`src/rtl/fifo_pkg.sv`:
```
// Shared dual-clock FIFO helpers: Gray/binary pointer conversion used by both
// the read-side and write-side controllers.
package fifo_pkg;

  localparam int PTR_MAX_W = 16;

  typedef logic [PTR_MAX_W-1:0] ptr_t;

  function automatic ptr_t bin2gray(input ptr_t bin, input int unsigned width);
    ptr_t masked;
    masked = bin & ((ptr_t'(1) << width) - ptr_t'(1));
    return masked ^ (masked >> 1);
  endfunction

  // Each binary bit is the XOR of all Gray bits at or above it within width.
  function automatic ptr_t gray2bin(input ptr_t gray, input int unsigned width);
    ptr_t bin;
    logic acc;
    bin = '0;
    acc = 1'b0;
    for (int i = PTR_MAX_W - 1; i >= 0; i--) begin
      if (i < int'(width)) begin
        acc    = acc ^ gray[i];
        bin[i] = acc;
      end
    end
    return bin;
  endfunction

endpackage

```
`src/rtl/fifo_rd_ctrl_if.sv`:
```
// Read-side FIFO bundle: synchronized pointers, RAM read port and the
// valid/ready output stream.
interface fifo_rd_ctrl_if #(
  parameter int AW = 4,
  parameter int W  = 32
);

  logic [AW:0]   wr_ptr_gray_sync;
  logic [AW:0]   rd_ptr_gray;
  logic          ram_ren;
  logic [AW-1:0] ram_raddr;
  logic [W-1:0]  ram_rdata;
  logic          out_valid;
  logic          out_ready;
  logic [W-1:0]  out_data;
  logic [AW+1:0] rd_level;

  modport master (
    input  wr_ptr_gray_sync, ram_rdata, out_ready,
    output rd_ptr_gray, ram_ren, ram_raddr, out_valid, out_data, rd_level
  );

  modport slave (
    output wr_ptr_gray_sync, ram_rdata, out_ready,
    input  rd_ptr_gray, ram_ren, ram_raddr, out_valid, out_data, rd_level
  );

endinterface

```
`src/rtl/fifo_skid2.sv`:
```
// Two-entry skid buffer: head holds the oldest word, tail the next one.
// Push and pop may happen together; the caller never overfills it.
module fifo_skid2 #(
  parameter int W = 32
) (
  input  logic         clk,
  input  logic         rst_n,
  input  logic         push,
  input  logic [W-1:0] push_data,
  input  logic         pop,
  output logic [1:0]   occ,
  output logic [W-1:0] head_data
);

  logic [W-1:0] head_q, head_d;
  logic [W-1:0] tail_q, tail_d;
  logic [1:0]   occ_q, occ_d;

  always_comb begin
    head_d = head_q;
    tail_d = tail_q;
    occ_d  = occ_q;
    case ({push, pop})
      2'b10: begin
        if (occ_q == 2'd0) head_d = push_data;
        else               tail_d = push_data;
        occ_d = occ_q + 2'd1;
      end
      2'b01: begin
        head_d = tail_q;
        occ_d  = occ_q - 2'd1;
      end
      // With one entry the new word becomes the head directly.
      2'b11: begin
        if (occ_q == 2'd1) begin
          head_d = push_data;
        end else begin
          head_d = tail_q;
          tail_d = push_data;
        end
      end
      default: ;
    endcase
  end

  always_ff @(posedge clk or negedge rst_n) begin
    if (!rst_n) begin
      head_q <= '0;
      tail_q <= '0;
      occ_q  <= 2'd0;
    end else begin
      head_q <= head_d;
      tail_q <= tail_d;
      occ_q  <= occ_d;
    end
  end

  assign occ       = occ_q;
  assign head_data = head_q;

endmodule

```
`src/rtl/fifo_rd_ctrl.sv`:
```
// Read-domain controller of the dual-clock FIFO: issues RAM reads against the
// synchronized write pointer and streams words out through a 2-entry skid.
module fifo_rd_ctrl
  import fifo_pkg::*;
#(
  parameter int AW = 4,
  parameter int W  = 32
) (
  input logic            clk,
  input logic            rst_n,
  fifo_rd_ctrl_if.master bus
);

  localparam int unsigned PTR_W = AW + 1;

  logic [AW:0]  rd_ptr_bin_q, rd_ptr_bin_d;
  logic [AW:0]  rd_ptr_gray_q, rd_ptr_gray_d;
  logic         pending_q, pending_d;
  logic [AW:0]  wr_bin;
  logic [AW:0]  unread;
  logic         ram_empty;
  logic         out_valid;
  logic         pop;
  logic         issue;
  logic [2:0]   fill_after_pop;
  logic [1:0]   occ;
  logic [W-1:0] head_data;

  // Issue only while the skid can absorb the word that lands next cycle;
  // rst_n gating keeps ram_ren low for the whole reset window.
  always_comb begin
    wr_bin         = (AW+1)'(gray2bin(PTR_MAX_W'(bus.wr_ptr_gray_sync), PTR_W));
    ram_empty      = (wr_bin == rd_ptr_bin_q);
    out_valid      = (occ != 2'd0);
    pop            = out_valid & bus.out_ready;
    fill_after_pop = {1'b0, occ} + {2'b00, pending_q} - {2'b00, pop};
    issue          = rst_n && !ram_empty && (fill_after_pop <= 3'd1);
    rd_ptr_bin_d   = rd_ptr_bin_q + {{AW{1'b0}}, issue};
    pending_d      = issue;
    rd_ptr_gray_d  = (AW+1)'(bin2gray(PTR_MAX_W'(rd_ptr_bin_q), PTR_W));
    unread         = wr_bin - rd_ptr_bin_q;
  end

  always_ff @(posedge clk or negedge rst_n) begin
    if (!rst_n) begin
      rd_ptr_bin_q  <= '0;
      rd_ptr_gray_q <= '0;
      pending_q     <= 1'b0;
    end else begin
      rd_ptr_bin_q  <= rd_ptr_bin_d;
      rd_ptr_gray_q <= rd_ptr_gray_d;
      pending_q     <= pending_d;
    end
  end

  fifo_skid2 #(.W(W)) u_skid (
    .clk       (clk),
    .rst_n     (rst_n),
    .push      (pending_q),
    .push_data (bus.ram_rdata),
    .pop       (pop),
    .occ       (occ),
    .head_data (head_data)
  );

  assign bus.rd_ptr_gray = rd_ptr_gray_q;
  assign bus.ram_ren     = issue;
  assign bus.ram_raddr   = rd_ptr_bin_q[AW-1:0];
  assign bus.out_valid   = out_valid;
  assign bus.out_data    = head_data;
  assign bus.rd_level    = {1'b0, unread} + (AW+2)'(pending_q) + (AW+2)'(occ);

endmodule

```
`src/flat_wrapper.sv`:
```
// flat-port wrapper written by rule: the top's interface ports become plain ports
module fifo_rd_ctrl_flat import fifo_pkg::*;
#(
  parameter int AW = 4,
  parameter int W  = 32
)
  (clk, rst_n, bus_wr_ptr_gray_sync, bus_ram_rdata, bus_out_ready, bus_rd_ptr_gray, bus_ram_ren, bus_ram_raddr, bus_out_valid, bus_out_data, bus_rd_level);
  fifo_rd_ctrl_if #(.AW(AW), .W(W)) bus_i ();
  input logic clk;
  input logic rst_n;
  input wire logic [$bits(bus_i.wr_ptr_gray_sync)-1:0] bus_wr_ptr_gray_sync;
  input wire logic [$bits(bus_i.ram_rdata)-1:0] bus_ram_rdata;
  input wire logic [$bits(bus_i.out_ready)-1:0] bus_out_ready;
  output wire logic [$bits(bus_i.rd_ptr_gray)-1:0] bus_rd_ptr_gray;
  output wire logic [$bits(bus_i.ram_ren)-1:0] bus_ram_ren;
  output wire logic [$bits(bus_i.ram_raddr)-1:0] bus_ram_raddr;
  output wire logic [$bits(bus_i.out_valid)-1:0] bus_out_valid;
  output wire logic [$bits(bus_i.out_data)-1:0] bus_out_data;
  output wire logic [$bits(bus_i.rd_level)-1:0] bus_rd_level;
  assign bus_i.wr_ptr_gray_sync = bus_wr_ptr_gray_sync;
  assign bus_i.ram_rdata = bus_ram_rdata;
  assign bus_i.out_ready = bus_out_ready;
  assign bus_rd_ptr_gray = bus_i.rd_ptr_gray;
  assign bus_ram_ren = bus_i.ram_ren;
  assign bus_ram_raddr = bus_i.ram_raddr;
  assign bus_out_valid = bus_i.out_valid;
  assign bus_out_data = bus_i.out_data;
  assign bus_rd_level = bus_i.rd_level;
  fifo_rd_ctrl #(.AW(AW), .W(W)) u_core (.clk(clk), .rst_n(rst_n), .bus(bus_i));
endmodule
```
`config.mk`:
```
export PLATFORM = asap7
export DESIGN_NAME = fifo_rd_ctrl_flat
export DESIGN_NICKNAME = d
export VERILOG_FILES = /design/src/rtl/fifo_pkg.sv /design/src/rtl/fifo_rd_ctrl_if.sv /design/src/rtl/fifo_skid2.sv /design/src/rtl/fifo_rd_ctrl.sv /design/src/flat_wrapper.sv
export SDC_FILE = /design/constraint.sdc
export NUM_CORES = 1
export LEC_CHECK = 0
export BUFFER_PORTS_ARGS = -buffer_cell BUFx2_ASAP7_75t_R
export CELL_PAD_IN_SITES_DETAIL_PLACEMENT = 2
export CELL_PAD_IN_SITES_GLOBAL_PLACEMENT = 2
export CORE_ASPECT_RATIO = 0.7
export CORE_UTILIZATION = 30
export CORNER = BC
export DETAILED_ROUTE_END_ITERATION = 12
export PLACE_DENSITY_LB_ADDON = 0.3
export SETUP_SLACK_MARGIN = 20.0
export SLEW_MARGIN = 20
export SYNTH_ARGS = -nofsm -noshare
export SYNTH_HDL_FRONTEND = slang
export SYNTH_HIERARCHICAL = 1
export SYNTH_MINIMUM_KEEP_SIZE = 0
export SYNTH_SLANG_ARGS = --single-unit
export TNS_END_PERCENT = 5
```
`constraint.sdc`:
```
# times in ps, capacitances in fF
create_clock -name clk -period 720 [get_ports clk]
set_input_delay 72 -clock clk [delete_from_list [all_inputs] [get_ports clk]]
set_output_delay 72 -clock clk [all_outputs]
set_load 2 [all_outputs]
```
* Word-level counts from Yosys, hierarchy flattened
Index checks and enable logic that the tools add are counted.
Storage, ports and cells: logic and storage cells 46, bits in read-only memories 0, RAM bits 0, bits in registers 77, memories 0, latch bits 0, input port bits 40
Cells by class: shifts and indexed selects 0, multipliers 0, muxes and demuxes 7, add/subtract/negate cells 8, bitwise gates (word level) 6, reductions and logical operators 10, $lt $le $gt $ge 1, eq/ne operators 8, div/mod/pow operators 0
Operator list (count):
- $mux 32 | 4
- $pmux 32 s3 | 1
- $pmux 32 s2 | 1
- $add 5x1->6 | 1
- $add 6x2->6 | 1
- $ne 2x2->1 const B | 3
- $reduce_bool 2->1 | 3
- $add 5x1->5 | 1
- $eq 5x5->1 | 1
- $sub 5x5->5 | 1
- $xor 5x4->5 | 1
- $eq 2x1->1 const B | 2
- $eq 2x2->1 const B | 2
- $pmux 2 s2 | 1
- $xor 1x1->1 | 4
- $add 2x1->3 | 1
- $le 3x1->1 const B | 1
- $reduce_and 3->1 | 1
- $reduce_bool 3->1 | 1
- $sub 3x1->3 | 1
- $add 2x1->2 const B | 1
- $logic_and 1x1->1 | 2
- $logic_not 2->1 | 1
- $reduce_and 2->1 | 1
- 3 further kinds | 3

* Depth between registers and ports, before layout
Gate-level depths: netlist (run 1).
depth after elaboration 9, mapped depth 12, mapped depth without buffers 11

* Hierarchy
Netlist (run 1), hierarchy kept.
By module, submodules not included:
- fifo_skid2 | area an instance 49.514 um^2, times used 1, cells each 338
- fifo_rd_ctrl | area an instance 15.892 um^2, times used 1, cells each 119

* Worst setup path after synthesis (run 1)
Ideal clock, no wire load.
kind input -> output, start input bus_wr_ptr_gray_sync[4], end output bus_rd_level[4], cell stages on the path 12, required time 648.0 ps, arrival time 378.3 ps, setup slack 269.7 ps, buffers on the path 1, cell sequence BUFx6f XOR2x2 XOR2x2 XOR2x2 NAND2x1 FAx1 FAx1 INVx1 OA21x2 OA211x2 OR4x1 XNOR2x2
On the way: cells in the longest elaborated chain, start to end 7
Ends and longest elaborated chain:
- start, declared | line flat_wrapper.sv:11 | input wire logic [$bits(bus_i.wr_ptr_gray_sync)-1:0] bus_wr_ptr_gray_sync;
- $xor 1x1->1 (4 in a row) | line fifo_pkg.sv:23 | acc = acc ^ gray[i];
- $sub 5x5->5 (*) | line fifo_rd_ctrl.sv:41 | unread = wr_bin - rd_ptr_bin_q;
- $add 5x1->6 (*) | line fifo_rd_ctrl.sv:71 | assign bus.rd_level = {1'b0, unread} + (AW+2)'(pending_q) + (AW+2)'(occ);
- $add 6x2->6 (*) | line fifo_rd_ctrl.sv:71
- end, declared | line flat_wrapper.sv:19 | output wire logic [$bits(bus_i.rd_level)-1:0] bus_rd_level;
Mark *: on every way between the ends. The rest lies on a longest branch, timed or not.

* Final worst setup path (run 1)
Same ends and word-level chain as after synthesis.

==> results of run 1 <==
==> worst paths after layout <==
| path | from | end | cells after the start |
|---|---|---|---|
| max | bus_wr_ptr_gray_sync[4] | bus_rd_level[4] | 13 |
| min | rst_n | u_core/u_skid/head_data[11]$_DFFE_PN0P_ | 1 |
| max reg2reg | u_core/u_skid/occ[0]$_DFFE_PN0P_ | u_core/u_skid/tail_q[10]$_DFFE_PN0P_ | 7 |
| min reg2reg | u_core/u_skid/tail_q[23]$_DFFE_PN0P_ | u_core/u_skid/tail_q[23]$_DFFE_PN0P_ | 2 |
| max in group asynchronous | rst_n | u_core/u_skid/tail_q[31]$_DFFE_PN0P_ | 2 |
| min in group clk | bus_ram_rdata[30] | u_core/u_skid/tail_q[30]$_DFFE_PN0P_ | 2 |
==> layout make-up <==
| cell class | instances | area, µm² |
|---|---|---|
| clock buffers | 11 | 1.17 |
| clock inverters | 5 | 0.408 |
| fillers | 1283 | 139 |
| inverters | 58 | 2.60 |
| multi-input cells | 284 | 29.4 |
| flip-flops and latches | 77 | 29.2 |
| well taps | 90 | 2.62 |
| tie cells | 77 | 3.37 |
| repair buffers | 89 | 6.50 |
==> synth_stat cells, types with 9 or more instances <==
master                   instances
OA211x2_ASAP7_75t_R             37
XNOR2x2_ASAP7_75t_R             14
AO21x1_ASAP7_75t_R              63
DFFASRHQNx1_ASAP7_75t_R         77
INVx1_ASAP7_75t_R               57
BUFx2_ASAP7_75t_R               19
XOR2x2_ASAP7_75t_R              11
OR3x1_ASAP7_75t_R               38
BUFx6f_ASAP7_75t_R               9
OA21x2_ASAP7_75t_R              12
NOR2x1_ASAP7_75t_R              35
NAND2x1_ASAP7_75t_R             31
==> cell usage in the layout (no fill, tap or decap) <==
cell / instances
AO221x1_ASAP7_75t_R: 1
INVx1_ASAP7_75t_R: 57
OAI21x1_ASAP7_75t_R: 3
BUFx2_ASAP7_75t_R: 89
AND2x2_ASAP7_75t_R: 4
INVx5_ASAP7_75t_R: 2
AO31x2_ASAP7_75t_R: 1
AND3x1_ASAP7_75t_R: 8
AND3x2_ASAP7_75t_R: 1
INVx4_ASAP7_75t_R: 1
BUFx3_ASAP7_75t_R: 1
NAND2x2_ASAP7_75t_R: 1
NOR3x1_ASAP7_75t_R: 2
BUFx8_ASAP7_75t_R: 1
XOR2x2_ASAP7_75t_R: 11
AO211x2_ASAP7_75t_R: 1
OR2x2_ASAP7_75t_R: 4
TIEHIx1_ASAP7_75t_R: 77
NAND2x1_ASAP7_75t_R: 31
XNOR2x2_ASAP7_75t_R: 14
OR3x1_ASAP7_75t_R: 38
INVx3_ASAP7_75t_R: 3
OA21x2_ASAP7_75t_R: 12
XNOR2x1_ASAP7_75t_R: 4
OR3x2_ASAP7_75t_R: 2
BUFx4_ASAP7_75t_R: 9
OA211x2_ASAP7_75t_R: 37
AO21x1_ASAP7_75t_R: 63
FAx1_ASAP7_75t_R: 3
DFFASRHQNx1_ASAP7_75t_R: 77
OR4x1_ASAP7_75t_R: 5
NOR2x1_ASAP7_75t_R: 35
AND4x1_ASAP7_75t_R: 2
AOI21x1_ASAP7_75t_R: 1
==> state kept, by name (all words and copies together) (netlist names) <==
name and flops:
u_core/u_skid/head_data 32, u_core/rd_ptr_bin_q 5, u_core/u_skid/tail_q 32, u_core/pending_q 1, u_core/bus.rd_ptr_gray 5, u_core/u_skid/occ 2
==> power by group through the flow <==
| stage | sequential, W | clock [W] | combinational (W) |
|---|---|---|---|
| final | 0.000352 | 0.000103 | 0.000622 |
| after global routing | 0.000357 | 0.000110 | 0.000655 |
| after CTS | 0.000353 | 0.000106 | 0.000630 |
| after detailed placement | 0.000358 | 0 | 0.000627 |
| after global placement | 0.000356 | 0 | 0.000619 |
| after floorplan | 0.000337 | 0 | 0.000543 |
==> per-stage QoR <==
stage	setup WS [ps]	instance area (µm²)	total power, W	cells
2_1_floorplan	270	68.7	0.000880	532
3_3_place_gp	231	73.7	0.000975	675
3_5_place_dp	222	73.7	0.000985	675
4_1_cts	221	75.3	0.00109	691
5_1_grt	209	75.3	0.00112	691
6_report	223	75.3	0.00108	691
==> routing by layer <==
metal  track usage (%)  wire (µm)  share of wire [%]
M2                15.4        657                 43
M3                13.1        723                 47
M4                2.58        104                6.8
M5                1.64         38                2.5
M6                   0          0                  0
M7                   0          0                  0
==> critical path, stage by stage <==
cell                 delay, ps
BUFx2_ASAP7_75t_R           21
XOR2x2_ASAP7_75t_R          33
XOR2x2_ASAP7_75t_R          39
XOR2x2_ASAP7_75t_R          27
NAND2x1_ASAP7_75t_R         10
FAx1_ASAP7_75t_R            51
FAx1_ASAP7_75t_R            40
INVx1_ASAP7_75t_R           23
OA21x2_ASAP7_75t_R          21
OA211x2_ASAP7_75t_R         21
OR4x1_ASAP7_75t_R           26
XNOR2x2_ASAP7_75t_R         21
BUFx2_ASAP7_75t_R           15
==> cell families after synthesis <==
kind of cell,Yosys count
adder cells (fa/ha/maj),3
flip-flops,77
buffers and inverters,94
XOR/XNOR,29
other,2
AND/OR/NAND/NOR,133
AO/OA/AOI/OAI,119
==> qor.txt, run 1 <==
global-route wire length before repair -> 2.39 mm
H-tree lvl count -> 3
diodes inserted -> 0
number of nets at the end of the flow -> 639
CTS tree -> built
total core area -> 214 µm²
critical path class -> in -> out
postcts setup bufs -> 0
cell type with the highest aggregate area in the netlist -> DFFASRHQNx1_ASAP7_75t_R
Max-Slew Margin vs Limit -> 18.2%
worst reg2reg setup slack -> 303 ps
count of vias placed by the detailed router -> 4585
Row Count -> 45
Netlist cell types -> 32
worst supply voltage drop on vdd -> 2.19 mV
DRC marker count from the first detailed-route iteration -> 122
WL final -> 1.52 mm
number of pins with negative max-slew slack in the final report -> 0
largest net degree at the start of global routing -> 69
share of cells above drive strength 1 -> 32.3%
routed length per instance -> 2.21 µm
Net Sw Frac -> 38.4%
cell-internal power -> 0.000663 W
CTS-repair resized insts -> 0
synthesized area divided by synthesized cell count -> 0.143 µm²
number of maximum-capacitance violations -> 0
vertical extent of the die -> 14.4 µm
setup TNS -> 0 ps
achievable frequency -> 2010 MHz
Hold WS -> 29.8 ps
post-layout min period -> 497 ps
data arrival time of the worst path -> 425 ps
combinational family with the most area after synthesis -> compound AO/OA/AOI/OAI gates
number of hold-repair buffers added at the cts stage -> 0
leftover overflow at the end of global routing -> 0
CTS buffer count -> 9
post-synthesis adder-cell area fraction -> 0.936%
Total GRT Usage -> 6.71%
DP Wirelength -> 1.03 mm
power per cell area -> 14300 mW/mm²
post-synthesis xor/xnor area fraction -> 7.20%
Synth Cell Area -> 65.4 µm²
fraction of synthesis flops using an asynchronous set or reset pin -> 100%
clock slew at reported path FFs -> 19 ps
count of input and output buffers -> 88
root cell of the clock tree -> BUFx4_ASAP7_75t_R
Clock Path Buffers -> 2
post-synthesis simple-gate area fraction -> 18.3%
post-synthesis compound-gate area fraction -> 18.5%
worst-skew pair later-pin latency -> 47 ps
final RePlAce weighted congestion -> 0.535
biggest area contributors in the synthesized netlist -> DFFASRHQNx1_ASAP7_75t_R, AO21x1_ASAP7_75t_R, OA211x2_ASAP7_75t_R
sequential power share -> 32.7%
share of the clock period used by the worst path -> 69.1%
clock network fraction of design power -> 9.5%
warning count from the yosys run -> 34
DRC Markers -> 0
final standard cell utilization of the core -> 35.2%
# IOs -> 89
Comb power frac -> 57.8%
post-synthesis register bit count -> 77
iteration count of the initial detailed-routing pass -> 2
net load switching power -> 0.000414 W
number of global-route vias before repair -> 4591
antenna violation net count after detailed routing -> 0
dominant register cell in the synthesized netlist -> DFFASRHQNx1_ASAP7_75t_R
WP data required -> 648 ps
die footprint -> 282 µm²
Cells after Synth -> 457
Vias per Instance -> 6.64
CP Max Fanout -> 10
Final Hold Fails -> 0
Synth-to-Final Area Change -> 15.1%
unrepaired setup endpoints after global routing -> false
share of the synthesized area in the top cell type -> 44.6%
proportion of synthesized chip area in sequential cells -> 44.6%
crit end category -> primary output
clock sink count -> 77
status -> finished clean
CP Launch Type -> primary input
die outline width -> 19.6 µm
static power due to leakage -> 37.6 nW
effective utilization at floorplan -> 30.6%
Hold/Removal Path Class -> in -> async
setup violators final -> 0
worst clock skew -> 2.73 ps
transition time at the pin with the least slew margin -> 262 ps
Power figures use the tool's default switching activity.
==> inputs of run 2 (changes only) <==
==> constraint.sdc (replaced) <==
# times in ps, capacitances in fF
create_clock -name clk -period 510 [get_ports clk]
set_input_delay 51 -clock clk [delete_from_list [all_inputs] [get_ports clk]]
set_output_delay 51 -clock clk [all_outputs]
set_load 2 [all_outputs]
==> qor.txt, run 2 (synthesized netlist as in run 1, its figures left out) <==
vertical extent of the die -> 14.4 µm
antenna violation net count after detailed routing -> 0
setup TNS -> 0 ps
share of cells above drive strength 1 -> 32.4%
global-route wire length before repair -> 2.37 mm
final standard cell utilization of the core -> 35.3%
Detail Route M3 WL -> 704 µm
root cell of the clock tree -> BUFx4_ASAP7_75t_R
setup violators final -> 0
static power due to leakage -> 37.9 nW
Max-Slew Margin vs Limit -> 48.5%
effective utilization at floorplan -> 30.6%
number of maximum-capacitance violations -> 0
DRC Markers -> 0
clock network fraction of design power -> 10.0%
critical path class -> in -> out
family of cells with the greatest summed delay on the critical path -> XOR/XNOR gates
post-layout min period -> 460 ps
leftover overflow at the end of global routing -> 0
worst stage delay on the critical path -> 52 ps
unrepaired setup endpoints after global routing -> false
crit end category -> primary output
iteration count of the initial detailed-routing pass -> 4
number of hold-repair buffers added at the cts stage -> 0
Net Sw Frac -> 38.2%
sequential power share -> 32.7%
M4 Routed Length -> 100 µm
Reg-to-Reg Start -> u_core/u_skid/occ[0]$_DFFE_PN0P_
highest metal layer with signal wires -> M5
count of input and output buffers -> 88
standard cell with the maximum stage delay on the critical path -> FAx1_ASAP7_75t_R
commonest cells after routing, fill and taps aside -> BUFx2_ASAP7_75t_R, DFFASRHQNx1_ASAP7_75t_R, TIEHIx1_ASAP7_75t_R
worst clock skew -> 3.92 ps
CP Max Fanout -> 10
die footprint -> 282 µm²
DP Wirelength -> 1.04 mm
cell-internal power -> 0.000937 W
count of vias placed by the detailed router -> 4515
CTS tree -> built
transition time at the pin with the least slew margin -> 165 ps
number of pins with negative max-slew slack in the final report -> 0
# IOs -> 89
largest net degree at the start of global routing -> 55
clock sink count -> 77
CP Launch Type -> primary input
total core area -> 214 µm²
achievable frequency -> 2170 MHz
launching element of the worst setup path -> bus_wr_ptr_gray_sync[4]
worst supply voltage drop on vdd -> 2.48 mV
share of the clock period used by the worst path -> 90.2%
Final Hold Fails -> 0
Clock Path Buffers -> 2
number of global-route vias before repair -> 4605
number of nets at the end of the flow -> 641
worst-skew pair later-pin latency -> 49 ps
CTS-repair resized insts -> 0
cells traversed along the worst timing path -> BUFx2 > XOR2x2 > XOR2x2 > XOR2x2 > NAND2x1 > FAx1 > FAx1 > INVx1 > OA21x2 > OA211x2 > OR4x1 > XNOR2x2 > BUFx2
Hold WS -> 10.4 ps
Total GRT Usage -> 6.64%
data arrival time of the worst path -> 409 ps
postcts setup bufs -> 0
Row Count -> 45
clock slew at reported path FFs -> 17 ps
worst reg2reg setup slack -> 136 ps
CTS buffer count -> 9
most common cell type on the critical path -> XOR2x2_ASAP7_75t_R
power per cell area -> 20100 mW/mm²
net load switching power -> 0.000580 W
die outline width -> 19.6 µm
routed length per instance -> 2.17 µm
WL final -> 1.50 mm
status -> finished clean
diodes inserted -> 0
final RePlAce weighted congestion -> 0.545
Comb power frac -> 57.3%
DRC marker count from the first detailed-route iteration -> 148
WP data required -> 459 ps
Hold/Removal Path Class -> in -> async
crit path buf inv count -> 3
wire length the detailed router placed on M2 -> 651 µm
Synth-to-Final Area Change -> 15.6%
H-tree lvl count -> 3
Vias per Instance -> 6.52
most frequent standard cell in the layout excluding fill and tap cells -> BUFx2_ASAP7_75t_R
run 2: final cells by class:
cell class,count,area [µm²]
Inverter,58,2.60
Tie cell,77,3.37
Tap cell,90,2.62
Clock inverter,3,0.233
Multi-Input combinational cell,284,29.4
Timing Repair Buffer,91,6.74
Fill cell,1239,138
Sequential cell,77,29.2
Clock buffer,12,1.40
run 2: per-stage QoR:
step | total power [W] | instances | worst slack, ps | cell area, µm²
2_1_floorplan | 0.00124 | 532 | 102 | 68.7
3_3_place_gp | 0.00137 | 677 | 63.2 | 73.9
3_5_place_dp | 0.00138 | 677 | 51.8 | 73.9
4_1_cts | 0.00153 | 692 | 51.3 | 75.6
5_1_grt | 0.00158 | 692 | 37.1 | 75.6
6_report | 0.00152 | 692 | 49.9 | 75.6
run 2: layer usage:
layer	GRT usage, %	up-vias
M7	0	-
M6	0	0
M5	1.89	0
M4	2.48	52
M3	12.8	192
M2	15.4	2575
M1	-	1696
run 2: worst reg2reg max path, stage delays in order, from the launching register on:
cell	delay (ps)
DFFASRHQNx1_ASAP7_75t_R	75
INVx5_ASAP7_75t_R	16
OR2x2_ASAP7_75t_R	20
AND2x2_ASAP7_75t_R	66
XNOR2x1_ASAP7_75t_R	42
OA21x2_ASAP7_75t_R	48
BUFx6f_ASAP7_75t_R	52
NOR2x1_ASAP7_75t_R	30
AO21x1_ASAP7_75t_R	14
run 2: path summary, 6_finish.rpt:
| check | to | cells after the start |
|---|---|---|
| setup / recovery | bus_rd_level[4] | 13 |
| hold / removal | u_core/u_skid/head_data[11]$_DFFE_PN0P_ | 1 |
| setup reg to reg | u_core/u_skid/tail_q[29]$_DFFE_PN0P_ | 8 |
| hold reg to reg | u_core/u_skid/tail_q[25]$_DFFE_PN0P_ | 2 |
| max in group asynchronous | u_core/u_skid/tail_q[12]$_DFFE_PN0P_ | 2 |
| min in group clk | u_core/u_skid/tail_q[19]$_DFFE_PN0P_ | 2 |
run 2: power groups by stage:
stage	combinational (W)	sequential, W	clock [W]
finish	0.000869	0.000497	0.000151
global route	0.000914	0.000504	0.000160
CTS	0.000880	0.000498	0.000154
detailed placement	0.000877	0.000505	0
global placement	0.000865	0.000502	0
floorplan	0.000767	0.000475	0
==> inputs of run 3 (changes only) <==
--- a/config.mk
+++ b/config.mk
@@ -5,6 +5,7 @@
 export SDC_FILE = /design/constraint.sdc
 export NUM_CORES = 1
 export LEC_CHECK = 0
+export ABC_AREA = 1
 export BUFFER_PORTS_ARGS = -buffer_cell BUFx2_ASAP7_75t_R
 export CELL_PAD_IN_SITES_DETAIL_PLACEMENT = 2
 export CELL_PAD_IN_SITES_GLOBAL_PLACEMENT = 2
==> qor.txt, run 3 <==
cell type with the highest aggregate area in the netlist -> DFFASRHQNx1_ASAP7_75t_R
WP data required -> 459 ps
worst supply voltage drop on vdd -> 3.89 mV
status -> finished clean
Max-Slew Margin vs Limit -> 47.9%
worst reg2reg setup slack -> 158 ps
most used standard cells in the synthesized netlist -> NOR2x1_ASAP7_75t_R, AOI21x1_ASAP7_75t_R, DFFASRHQNx1_ASAP7_75t_R
vertical extent of the die -> 15.2 µm
most frequent standard cell in the layout excluding fill and tap cells -> NOR2x1_ASAP7_75t_R
count of vias placed by the detailed router -> 4759
crit end category -> primary output
DRC marker count from the first detailed-route iteration -> 104
CTS buffer count -> 9
commonest cells after routing, fill and taps aside -> NOR2x1_ASAP7_75t_R, BUFx2_ASAP7_75t_R, AOI21x1_ASAP7_75t_R
setup violators final -> 0
die outline width -> 20.9 µm
number of maximum-capacitance violations -> 0
Synth Cell Area -> 74.9 µm²
CTS tree -> built
Vias per Instance -> 6.04
largest net degree at the start of global routing -> 76
setup TNS -> 0 ps
CTS-repair resized insts -> 0
biggest area contributors in the synthesized netlist -> DFFASRHQNx1_ASAP7_75t_R, AOI21x1_ASAP7_75t_R, NOR2x1_ASAP7_75t_R
Clock Path Buffers -> 2
cell-internal power -> 0.000912 W
most common cell type on the critical path -> OAI21x1_ASAP7_75t_R
sequential power share -> 29.3%
fraction of synthesis flops using an asynchronous set or reset pin -> 100%
count of input and output buffers -> 88
Comb power frac -> 60.6%
effective utilization at floorplan -> 30.7%
postcts setup bufs -> 0
proportion of synthesized chip area in sequential cells -> 39.0%
static power due to leakage -> 44.4 nW
achievable frequency -> 2500 MHz
H-tree lvl count -> 3
critical register-to-register path endpoint -> u_core/u_skid/head_data[7]$_DFFE_PN0P_
routed length per instance -> 2.05 µm
cells traversed along the worst timing path -> BUFx2 > XOR2x2 > NOR2x1 > OAI21x1 > AOI21x1 > OAI21x1 > FAx1 > FAx1 > NAND2x1 > INVx1 > OAI21x1 > OAI21x1 > NAND2x1 > BUFx2
unrepaired setup endpoints after global routing -> false
root cell of the clock tree -> BUFx4_ASAP7_75t_R
family of cells with the greatest summed delay on the critical path -> adder cells
warning count from the yosys run -> 34
synthesized area divided by synthesized cell count -> 0.139 µm²
DP Wirelength -> 1.18 mm
data arrival time of the worst path -> 350 ps
filler instances -> 1408
Netlist cell types -> 27
dominant register cell in the synthesized netlist -> DFFASRHQNx1_ASAP7_75t_R
most frequent cell after synthesis -> NOR2x1_ASAP7_75t_R
net load switching power -> 0.000767 W
CP Launch Type -> primary input
share of cells above drive strength 1 -> 29.9%
final RePlAce weighted congestion -> 0.518
crit path buf inv count -> 3
worst clock skew -> 3.61 ps
Final Hold Fails -> 0
iteration count of the initial detailed-routing pass -> 4
transition time at the pin with the least slew margin -> 167 ps
share of the clock period used by the worst path -> 78.6%
power per cell area -> 19300 mW/mm²
Total GRT Usage -> 6.54%
global-route wire length before repair -> 2.60 mm
Cells after Synth -> 538
DRC Markers -> 0
Hold WS -> 5.46 ps
# IOs -> 89
number of pins with negative max-slew slack in the final report -> 0
worst-skew pair later-pin latency -> 49 ps
clock slew at reported path FFs -> 19 ps
final standard cell utilization of the core -> 35.6%
clock sink count -> 77
diodes inserted -> 0
final std cells w/o fill -> 788
number of nets at the end of the flow -> 730
instance area after placement -> 85.0 µm²
CP Max Fanout -> 5
worst r2r path cells -> 9
leftover overflow at the end of global routing -> 0
Reg-to-Reg Start -> u_core/u_skid/occ[0]$_DFFE_PN0P_
total core area -> 244 µm²
WL final -> 1.62 mm
die footprint -> 318 µm²
post-layout min period -> 401 ps
number of instances in the placed design -> 771
worst stage delay on the critical path -> 51 ps
post-layout instance area -> 87.0 µm²
Synth-to-Final Area Change -> 16.1%
post-synthesis register bit count -> 77
Net Sw Frac -> 45.7%
number of global-route vias before repair -> 5048
clock network fraction of design power -> 10.2%
share of the synthesized area in the top cell type -> 39.0%
critical path class -> in -> out
Row Count -> 48
antenna violation net count after detailed routing -> 0
standard cell with the maximum stage delay on the critical path -> FAx1_ASAP7_75t_R
Hold/Removal Path Class -> in -> async
run 3: cell count changes in the layout (fill, tap and decap cells not counted), moves of 19 or more:
cell and change:
OAI21x1_ASAP7_75t_R +19, NOR2x2_ASAP7_75t_R +32, AND2x2_ASAP7_75t_R +21, OR3x1_ASAP7_75t_R -38, AO21x1_ASAP7_75t_R -62, AOI21x1_ASAP7_75t_R +84, NOR2x1_ASAP7_75t_R +77, OA211x2_ASAP7_75t_R -37
run 3: kinds of logic after synthesis:
| logic type | Yosys count | share of synthesized area [%] |
|---|---|---|
| compound gates | 113 | 17.6 |
| xor+xnor | 19 | 4.09 |
| fa+ha+maj | 3 | 0.818 |
| buf+inv | 93 | 7.79 |
| flops | 77 | 39.0 |
| other cells | 2 | 0.117 |
| simple gates | 231 | 30.6 |
run 3: final cells by class:
cell class                      count  area [µm²]  area share (%)
Clock buffer                       13        1.63            1.88
Clock inverter                      3       0.292           0.335
Inverter                           61        2.84            3.27
Multi-Input combinational cell    366        39.8            45.7
Sequential cell                    77        29.2            33.6
Tap cell                           96        2.80            3.22
Tie cell                           77        3.37            3.87
Timing Repair Buffer               95        7.07            8.13
run 3: routing by layer:
metal  up-vias  GRT usage [%]  wire (µm)
M1        1851              -          -
M2        2695           15.5        745
M3         162           12.5        750
M4          51           2.13         75
M5           0           1.75         45
M6           0              0          0
M7           -              0          0
run 3: worst max path at each step:
stage	from	end	slack, ps	cells past startpoint
final	bus_wr_ptr_gray_sync[4]	bus_rd_level[4]	109	14
after global routing	bus_wr_ptr_gray_sync[4]	bus_rd_level[4]	94	14
after CTS	bus_wr_ptr_gray_sync[4]	bus_rd_level[4]	107	14
after detailed placement	bus_wr_ptr_gray_sync[4]	bus_rd_level[4]	108	14
after global placement	bus_wr_ptr_gray_sync[4]	bus_rd_level[4]	119	14
after floorplan	bus_wr_ptr_gray_sync[3]	bus_rd_level[4]	163	12
run 3: metrics by stage:
stage / worst slack, ps / power, W
6_report: 109 / 0.00168
5_1_grt: 94.3 / 0.00176
4_1_cts: 107 / 0.00170
3_5_place_dp: 108 / 0.00153
3_3_place_gp: 119 / 0.00151
2_1_floorplan: 163 / 0.00136
run 3: what timing repair did:
action                                  in CTS  in global routing
endpoints found under the setup margin       0                  0
endpoints found under the hold margin        2                  0
hold buffers                                 1                  0
run 3: power by group through the flow:
stage               registers (W)  logic (W)  clock network, W
floorplan                0.000473   0.000889                 0
global placement         0.000498    0.00101                 0
detailed placement       0.000500    0.00103                 0
CTS                      0.000493    0.00103          0.000175
global route             0.000499    0.00108          0.000181
finish                   0.000492    0.00102          0.000171
